### config.mk
export PLATFORM = ihp-sg13g2
export DESIGN_NAME = drop_tick_receiver
export DESIGN_NICKNAME = d
export VERILOG_FILES = /design/src/rtl/drop_tick_receiver.sv
export SDC_FILE = /design/constraint.sdc
export NUM_CORES = 1
export LEC_CHECK = 0
export BUFFER_PORTS_ARGS = -buffer_cell sg13g2_buf_4
export CAP_MARGIN = 20
export CORE_MARGIN = 30
export CORE_UTILIZATION = 56
export DETAILED_ROUTE_END_ITERATION = 6
export PLACE_DENSITY = 0.77
export SYNTH_ARGS = -nofsm -noshare
export SYNTH_HDL_FRONTEND = slang
export SYNTH_SLANG_ARGS = --single-unit
### constraint.sdc
create_clock -name origin_clk -period 1.5 [get_ports origin_clk]
set_input_delay 0.075 -clock origin_clk [delete_from_list [all_inputs] [get_ports origin_clk]]
set_output_delay 0.075 -clock origin_clk [all_outputs]
set_load 0.02 [all_outputs]
### src/rtl/drop_tick_receiver.sv
// Brings the asynchronous slow_clk into origin_clk and turns each of its edges into a tick.
// Counts ticks and holds drop_req (req/ack) once per effective period, tracking drops lost while pending.
module drop_tick_receiver #(
    parameter int SYNC_STAGES = 2,
    parameter int TICK_W      = 8,
    parameter int MISS_W      = 4
) (
    input  logic              origin_clk,
    input  logic              rst,
    input  logic              slow_clk,
    input  logic              enable,
    input  logic [TICK_W-1:0] period,
    input  logic              drop_ack,
    output logic              tick,
    output logic              drop_req,
    output logic [MISS_W-1:0] missed_cnt,
    output logic [1:0]        dbg_state_o,
    output logic [TICK_W-1:0] dbg_cnt_o
);

    localparam int PRIME_W = $clog2(SYNC_STAGES + 2);
    localparam logic [PRIME_W-1:0] PRIME_INIT = PRIME_W'(SYNC_STAGES + 1);

    typedef enum logic [1:0] {
        IDLE  = 2'd0,
        COUNT = 2'd1,
        REQ   = 2'd2
    } state_t;

    logic [SYNC_STAGES-1:0] sync_q;
    logic                   prev_q;
    logic [PRIME_W-1:0]     prime_q;
    logic                   tick_q;
    logic                   edge_w;

    state_t                 state_q, state_d;
    logic [TICK_W-1:0]      cnt_q, cnt_d;
    logic [MISS_W-1:0]      missed_q, missed_d;
    logic [TICK_W-1:0]      p_last;
    logic                   done_w;

    assign edge_w = sync_q[SYNC_STAGES-1] ^ prev_q;

    // The priming window hides the edge seen when slow_clk is already high out of reset.
    always_ff @(posedge origin_clk) begin
        if (rst) begin
            sync_q  <= '0;
            prev_q  <= 1'b0;
            prime_q <= PRIME_INIT;
            tick_q  <= 1'b0;
        end else begin
            sync_q  <= {sync_q[SYNC_STAGES-2:0], slow_clk};
            prev_q  <= sync_q[SYNC_STAGES-1];
            if (prime_q != '0) begin
                prime_q <= prime_q - 1'b1;
            end
            tick_q  <= edge_w && (prime_q == '0);
        end
    end

    // A period of 0 behaves as 1; comparing with >= lets a shrunk period finish on the next tick.
    assign p_last = ((period == '0) ? TICK_W'(1) : period) - TICK_W'(1);
    assign done_w = tick_q && (cnt_q >= p_last);

    always_ff @(posedge origin_clk) begin
        if (rst) begin
            state_q  <= IDLE;
            cnt_q    <= '0;
            missed_q <= '0;
        end else begin
            state_q  <= state_d;
            cnt_q    <= cnt_d;
            missed_q <= missed_d;
        end
    end

    always_comb begin
        state_d  = state_q;
        cnt_d    = cnt_q;
        missed_d = missed_q;
        if (!enable) begin
            state_d = IDLE;
            cnt_d   = '0;
        end else begin
            case (state_q)
                IDLE: begin
                    state_d = COUNT;
                    cnt_d   = '0;
                end
                COUNT: begin
                    if (done_w) begin
                        cnt_d   = '0;
                        state_d = REQ;
                    end else if (tick_q) begin
                        cnt_d = cnt_q + 1'b1;
                    end
                end
                REQ: begin
                    if (done_w) begin
                        cnt_d = '0;
                        if (!drop_ack && (missed_q != '1)) begin
                            missed_d = missed_q + 1'b1;
                        end
                    end else begin
                        if (tick_q) begin
                            cnt_d = cnt_q + 1'b1;
                        end
                        if (drop_ack) begin
                            state_d = COUNT;
                        end
                    end
                end
                default: begin
                    state_d = IDLE;
                    cnt_d   = '0;
                end
            endcase
        end
    end

    assign tick        = tick_q;
    assign drop_req    = (state_q == REQ);
    assign missed_cnt  = missed_q;
    assign dbg_state_o = state_q;
    assign dbg_cnt_o   = cnt_q;

endmodule

==> results.py, run 1 <==
metrics = {
    "clock_network": {
        "clock-root-buffer": "sg13g2_buf_2",
        "ctsHtreeMaxLevel": 2,
        "worst_skew_pair.late_latency_ps": 180,
        "clk_pin_slew_ps": 50,
        "cts_max_path_buffers": 2,
        "cts_num_sinks": 20,
        "cts_tree": "built",
        "cts_buffers": 5,
    },
    "floorplanning": {
        "pin_count": 29,
        "placeableCoreArea_sq_um": 4230,
        "dieHeight_um": 126,
        "die_w_um": 126,
        "design.die.area_sq_um": 15900,
        "num_rows": 17,
        "n_taps": 0,
        "floorplan.initialDensity_pct": 57.9,
    },
    "global_route": {
        "grt_use_metal4_pct": 0,
        "grt_pass1_wl_um": 7480,
        "via_count_of_the_first_global_routing_pass": 1238,
        "grt.metal3_usage_pct": 5.81,
        "grt_overflow": 0,
        "top_usage_layer": "Metal2",
        "number_of_antenna_violations_at_the_first_check_in_global_routing": 0,
        "track_usage_pct": 4.17,
        "largest_net_degree_at_the_start_of_global_routing": 9,
        "global_route.usage.metal2_pct": 11.5,
    },
    "power": {
        "total_leakage_power_nw": 90.1,
        "power.share.combinational_pct": 7.9,
        "switching_share_pct": 15.6,
        "power_density_nw_per_um2": 322,
        "p_int_w": 0.000824,
        "max-vdd-ir-drop_uv": 3820,
        "clockPowerShare_pct": 17.7,
        "p_switching_w": 0.000152,
        "pwr-share-seq_pct": 74.4,
    },
    "logic_synthesis": {
        "synth.cell_area_sq_um": 2450,
        "synth-seq-area-share_pct": 40.1,
        "post_synthesis_sequential_element_count": 20,
        "synth_warnings": 1,
        "synthDistinctLibCells": 29,
        "syn_avg_cell_area_sq_um": 15.1,
        "syn_inst": 162,
    },
    "detailed_routing": {
        "metal3WireLength_um": 1910,
        "drc_errors": 0,
        "iteration_0_drc_count_of_the_detailed_router": 64,
        "detail_route.vias_per_cell": 5.73,
        "detailroute.wirelength.metal4_um": 131,
        "antenna_violating_nets_post_route": 0,
        "wirelength_um": 4820,
        "detailroute.via_count": 1267,
        "routed_wire_length_per_instance_um": 21.8,
        "drt-metal2-wl_um": 2790,
        "drt_pass1_iterations": 4,
    },
    "cells_and_area": {
        "layout.cells.most_common": "sg13g2_buf_4",
        "areaGrowthSynthToFinish_pct": 24.2,
        "layout_cell_share_with_drive_strength_beyond_1_pct": 19.9,
        "finish.utilization_pct": 71.9,
        "diodes": 0,
        "mostFrequentLayoutCells": "sg13g2_buf_4 (28), sg13g2_tiehi (20), sg13g2_nor2_1 (19)",
        "finish.net_count": 236,
    },
    "critical_path": {
        "rr_startpoint": "dbg_cnt_o[5]",
        "reg_to_reg_endpoint": "dbg_cnt_o[5]",
        "path_max_fanout": 8,
        "worst-endpoint-required_ps": 1560,
        "ff2ff_path_depth": 9,
        "worst_ep_arrival_time_ps": 1440,
        "r2r_setup_slk_ps": 120,
        "end_kind": "flop",
        "timing.critical_path.from_type": "flop",
        "path_class": "reg -> reg",
    },
    "worst_hold_path": {
        "holdPathStages": 2,
        "min_from": "slow_clk",
        "worst_hold_path_type": "in -> reg",
        "worst_hold_path.endpoint": "sync_q[0]",
    },
    "sta": {
        "totalNegativeSetupSlack_ps": 0,
        "setup_viol_count_final": 0,
        "worst_slack_ps": 117,
        "timing.final.crit_period_ps": 1380,
        "max_clock_freq_ghz": 0.723,
        "final_hold_viol_count": 0,
        "fanout_violations": 0,
        "final.setup_skew_ps": 5.08,
        "worst_slew_margin_relative_to_its_limit_pct": 90.2,
        "min_period_over_period_pct": 92.2,
        "worstMarginPinSlew_ps": 245,
        "rsz0062_at_grt": "false",
        "hold-worst-slack_ps": 42.9,
        "timing_max_transition_violations_final": 0,
    },
    "job": {
        "drv.max_cap_violation_count": 0,
    },
    "placement": {
        "detailedPlacementHpwl_um": 3960,
        "port_buffers": 28,
        "gp_congestion": 0.513,
        "place_worst_setup_slack_ps": 32.5,
    },
    "outcome": {
        "status": "finished clean",
    },
}
-- critical path, cell delays in order, from the launching register on --
cell and delay (ps):
sg13g2_dfrbpq_2 230, sg13g2_nor2b_1 100, sg13g2_nand2b_1 110, sg13g2_o21ai_1 110
sg13g2_nand4_1 120, sg13g2_a221oi_1 170, sg13g2_buf_2 160, sg13g2_o21ai_1 80
sg13g2_buf_2 120, sg13g2_nor2_1 70
-- cell type report --
cell class	instances	area, sq um
multi-input cells	122	1280
fillers	209	1190
flip-flops and latches	20	985
repair buffers	42	513
tie cells	20	145
inverters	12	65.3
clock buffers	5	45.4
-- timing repair --
item / 4_1_cts / 5_1_grt
setup endpoints to repair: 0 / 13
hold buffers: 0 / 0
setup buffers: 0 / 2
resized for setup: 0 / 4
-- Yosys cell counts --
master | n | share of area, %
sg13g2_dfrbpq_1 | 20 | 40
sg13g2_a221oi_1 | 5 | 3.0
sg13g2_buf_4 | 4 | 2.4
sg13g2_nor4_1 | 5 | 2.2
sg13g2_nor3_2 | 1 | 0.67
sg13g2_nor3_1 | 6 | 2.2
sg13g2_nor2b_1 | 10 | 3.7
sg13g2_nand2b_1 | 7 | 2.6
sg13g2_or2_1 | 1 | 0.37
sg13g2_nand3b_1 | 1 | 0.52
sg13g2_a21oi_1 | 9 | 3.3
sg13g2_a21o_1 | 5 | 2.6
sg13g2_nand4_1 | 6 | 2.7
sg13g2_o21ai_1 | 13 | 4.8
sg13g2_buf_8 | 2 | 1.9
sg13g2_mux2_1 | 3 | 2.2
sg13g2_and4_1 | 2 | 1.2
sg13g2_or3_1 | 3 | 1.6
sg13g2_xor2_1 | 3 | 1.8
sg13g2_nand3_1 | 3 | 1.1
sg13g2_or4_1 | 2 | 1.2
sg13g2_buf_1 | 1 | 0.30
sg13g2_nor4_2 | 3 | 2.7
sg13g2_xnor2_1 | 6 | 3.6
sg13g2_nor2_1 | 19 | 5.6
sg13g2_and2_1 | 1 | 0.37
sg13g2_inv_1 | 12 | 2.7
sg13g2_tiehi | 1 | 0.30
sg13g2_nand2_1 | 8 | 2.4
-- power groups by stage --
stage,sequential (W),clock [W],combinational (W)
after floorplan,0.000739,0,0.0000429
after global placement,0.000738,0,0.0000720
after detailed placement,0.000739,0,0.0000751
after CTS,0.000726,0.000180,0.0000755
after global routing,0.000726,0.000196,0.0000837
final,0.000727,0.000173,0.0000767
-- cell families after synthesis --
group	Yosys count	share of synthesized area, %
and+or+nand+nor	78	31.1
AOI/OAI and AO/OA	32	13.7
DFF	20	40.1
buffers and inverters	19	7.27
xor gates and xnor gates	9	5.34
muxes	3	2.23
other	1	0.297
-- worst max-delay path by stage --
stage	endpoint	from	cells past startpoint	slack [ps]
after floorplan	missed_cnt[2]	dbg_cnt_o[5]	8	150
after global placement	missed_cnt[1]	period[5]	9	50
after detailed placement	missed_cnt[2]	period[5]	9	30
after CTS	missed_cnt[2]	dbg_cnt_o[0]	8	40
after global routing	missed_cnt[2]	dbg_cnt_o[1]	8	2
final	dbg_cnt_o[5]	dbg_cnt_o[5]	9	120
-- through the flow --
stage	instances	power [W]	instance area, sq um
floorplan	181	0.000781	2580
global placement	214	0.000810	2970
detailed placement	214	0.000814	2970
CTS	219	0.000981	3020
global route	221	0.00101	3040
finish	221	0.000977	3040
-- state kept, by name, summed over array words and instances (netlist names) --
register	cells
dbg_state_o	2
prime_q	2
prev_q	1
tick	1
dbg_cnt_o	8
missed_cnt	4
sync_q	2
-- metal layers --
metal   vias to the layer above  part of all wire (%)
Metal3                       39                    40
Metal4                        0                   2.7
Metal5                        -                     0
Metal1                      683                     -
Metal2                      545                    58
Note: power is estimated with default switching activity, not from simulation.
==> run 2: changes to the inputs <==
- ABC_AREA: default -> 1
- CORE_UTILIZATION: 56 -> 54
- PLACE_DENSITY: 0.77 -> 0.76
==> results.py, run 2 <==
metrics = {
    "clock_network": {
        "cts_tree": "built",
        "clk_pin_slew_ps": 60,
        "cts_buffers": 5,
        "cts_max_path_buffers": 2,
        "cts_num_sinks": 20,
        "post_cts_resize_count": 0,
        "worst_skew_pair.late_latency_ps": 190,
        "clock-root-buffer": "sg13g2_buf_2",
        "cts_hold_buf": 0,
        "ctsHtreeMaxLevel": 2,
    },
    "cells_and_area": {
        "areaGrowthSynthToFinish_pct": 28.4,
        "largest_reg_flops": 8,
        "finish.net_count": 224,
        "regArea_sq_um": 980,
        "mostFrequentLayoutCells": "sg13g2_nand2_1 (31), sg13g2_buf_4 (28), sg13g2_nor2_1 (21)",
        "finalInstanceArea_sq_um": 2770,
        "layout.cells.most_common": "sg13g2_nand2_1",
        "layout.filler_cells": 182,
        "layout_cell_share_with_drive_strength_beyond_1_pct": 24.4,
        "multiInputGateArea_sq_um": 1050,
        "finish.utilization_pct": 72.9,
        "diodes": 0,
    },
    "sta": {
        "timing.final.crit_period_ps": 1330,
        "totalNegativeSetupSlack_ps": 0,
        "setup_viol_count_final": 0,
        "rsz0062_at_grt": "false",
        "fanout_violations": 0,
        "final_hold_viol_count": 0,
        "worst_slack_ps": 166,
        "final.setup_skew_ps": 5.30,
        "min_period_over_period_pct": 88.9,
        "worst_slew_margin_relative_to_its_limit_pct": 92.1,
        "timing_max_transition_violations_final": 0,
        "max_clock_freq_ghz": 0.749,
        "worstMarginPinSlew_ps": 199,
    },
    "logic_synthesis": {
        "syn_inst": 156,
        "syn_avg_cell_area_sq_um": 13.8,
        "synth_top_area_cell": "sg13g2_dfrbpq_1",
        "synth.most_common_cell": "sg13g2_nand2_1",
        "synth_top_area_share_pct": 45.4,
        "postSynth.topFlopCell": "sg13g2_dfrbpq_1",
        "synth.area.top_cells": "sg13g2_dfrbpq_1 (45%), sg13g2_nand2_1 (10%), sg13g2_nor2_1 (7.1%)",
        "post_synth_most_frequent_cells": "sg13g2_nand2_1 (31), sg13g2_nor2_1 (21), sg13g2_dfrbpq_1 (20)",
        "synth_warnings": 1,
        "synth-seq-area-share_pct": 45.4,
        "synthDistinctLibCells": 24,
        "post_synthesis_sequential_element_count": 20,
        "synth.cell_area_sq_um": 2160,
    },
    "critical_path": {
        "path_max_fanout": 8,
        "timing.critical_path.from": "dbg_cnt_o[1]",
        "worst_ep_arrival_time_ps": 1400,
        "timing.critical_path.from_type": "flop",
        "r2r_setup_slk_ps": 170,
        "end_kind": "flop",
        "rr_startpoint": "dbg_cnt_o[1]",
        "reg_to_reg_endpoint": "dbg_cnt_o[1]",
        "path_class": "reg -> reg",
        "worst-endpoint-required_ps": 1560,
        "ff2ff_path_depth": 14,
    },
    "detailed_routing": {
        "iteration_0_drc_count_of_the_detailed_router": 51,
        "wirelength_um": 4190,
        "routed_wire_length_per_instance_um": 20.1,
        "detail_route.vias_per_cell": 5.19,
        "drt_pass1_iterations": 4,
        "drc_errors": 0,
        "detailroute.via_count": 1085,
        "antenna_violating_nets_post_route": 0,
    },
    "floorplanning": {
        "die_w_um": 123,
        "num_rows": 16,
        "floorplan.initialDensity_pct": 56.8,
        "dieHeight_um": 123,
        "design.die.area_sq_um": 15200,
        "placeableCoreArea_sq_um": 3800,
        "pin_count": 29,
        "n_taps": 0,
    },
    "power": {
        "switching_share_pct": 15.8,
        "total_leakage_power_nw": 80.6,
        "max-vdd-ir-drop_uv": 3770,
        "power.share.combinational_pct": 7.5,
        "pwr-share-seq_pct": 74.4,
        "p_int_w": 0.000823,
        "clockPowerShare_pct": 18.1,
        "p_switching_w": 0.000154,
        "power_density_nw_per_um2": 353,
    },
    "placement": {
        "port_buffers": 28,
        "place_worst_setup_slack_ps": -40.8,
        "placement_stage_cell_area_sq_um": 2700,
        "gp_congestion": 0.513,
        "detailedPlacementHpwl_um": 3590,
    },
    "worst_hold_path": {
        "worst_hold_path.endpoint": "sync_q[0]",
        "worst_hold_path_type": "in -> reg",
        "min_from": "slow_clk",
        "holdPathStages": 2,
    },
    "global_route": {
        "largest_net_degree_at_the_start_of_global_routing": 9,
        "grt_pass1_wl_um": 6490,
        "via_count_of_the_first_global_routing_pass": 1062,
        "grt_overflow": 0,
        "track_usage_pct": 3.83,
        "number_of_antenna_violations_at_the_first_check_in_global_routing": 0,
    },
    "outcome": {
        "status": "finished clean",
    },
    "job": {
        "drv.max_cap_violation_count": 0,
    },
}
-- run 2: cell types whose count changed after synthesis, moves of 4 or more --
cell	delta
sg13g2_a21o_1	-4
sg13g2_a221oi_1	-5
sg13g2_buf_4	-4
sg13g2_inv_1	+7
sg13g2_nand2_1	+23
sg13g2_nand2b_1	-4
sg13g2_nand3_1	+8
sg13g2_nor3_1	-4
sg13g2_nor3_2	+7
sg13g2_nor4_1	-4
sg13g2_o21ai_1	-8
-- run 2: power groups by stage --
stage / Clock (W) / Combinational [W] / Sequential [W]
global route: 0.000201 / 0.0000807 / 0.000726
CTS: 0.000183 / 0.0000702 / 0.000727
detailed placement: 0 / 0.0000698 / 0.000739
global placement: 0 / 0.0000673 / 0.000739
floorplan: 0 / 0.0000378 / 0.000739
finish: 0.000177 / 0.0000730 / 0.000727
-- run 2: how the worst max path moves through the flow --
stage	end	cells after the start
6_report	dbg_cnt_o[1]	14
5_1_grt	dbg_cnt_o[1]	14
4_1_cts	dbg_cnt_o[1]	13
3_5_place_dp	dbg_cnt_o[1]	13
3_3_place_gp	dbg_cnt_o[2]	17
2_1_floorplan	dbg_cnt_o[0]	13
-- run 2: logic make-up after synthesis --
kind of cell    count (synthesis)  synth area share (%)
buf+inv                        22                  5.80
compound gates                 14                  6.13
simple gates                   94                  39.0
other cells                     1                 0.336
flops                          20                  45.4
xor+xnor                        5                  3.36
-- run 2: per-stage QoR --
stage | power [W] | hold slack [ps] | instances
2_1_floorplan | 0.000777 | 165 | 175
3_3_place_gp | 0.000806 | 233 | 203
3_5_place_dp | 0.000809 | 233 | 203
4_1_cts | 0.000980 | 25.5 | 208
5_1_grt | 0.00101 | 8.48 | 209
6_report | 0.000978 | 34.9 | 209
-- run 2: layout make-up --
cell class,count,area share [%]
repair buffers,30,15.8
multi-input cells,113,37.8
clock buffers,5,1.64
inverters,21,4.25
flip-flops and latches,20,35.3
tie cells,20,5.24
-- run 2: layer usage --
| layer | part of all wire (%) | vias to the layer above | wire length [um] | GRT usage [%] |
|---|---|---|---|---|
| Metal5 | 0 | - | 0 | 0 |
| Metal4 | 1.6 | 0 | 65 | 0 |
| Metal3 | 43 | 18 | 1790 | 5.82 |
| Metal2 | 56 | 463 | 2340 | 9.99 |
| Metal1 | - | 604 | - | - |
-- run 2: repair_timing --
action,4_1_cts,5_1_grt
endpoints found under the setup margin,0,7
setup buffers,0,1
hold endpoints to repair,0,0
-- run 2: worst max-delay path: stages, from the launching register on --
cell and delay, ps:
sg13g2_dfrbpq_1 230, sg13g2_o21ai_1 100, sg13g2_nand2b_1 80, sg13g2_nor2b_1 100
sg13g2_nand2_1 60, sg13g2_nand3_1 50, sg13g2_nand2_1 60, sg13g2_nand2_1 40
sg13g2_nand2_1 50, sg13g2_nand2_1 50, sg13g2_nand2_2 90, sg13g2_nand2_2 70
sg13g2_nand2b_2 60, sg13g2_buf_8 90, sg13g2_nor3_2 70
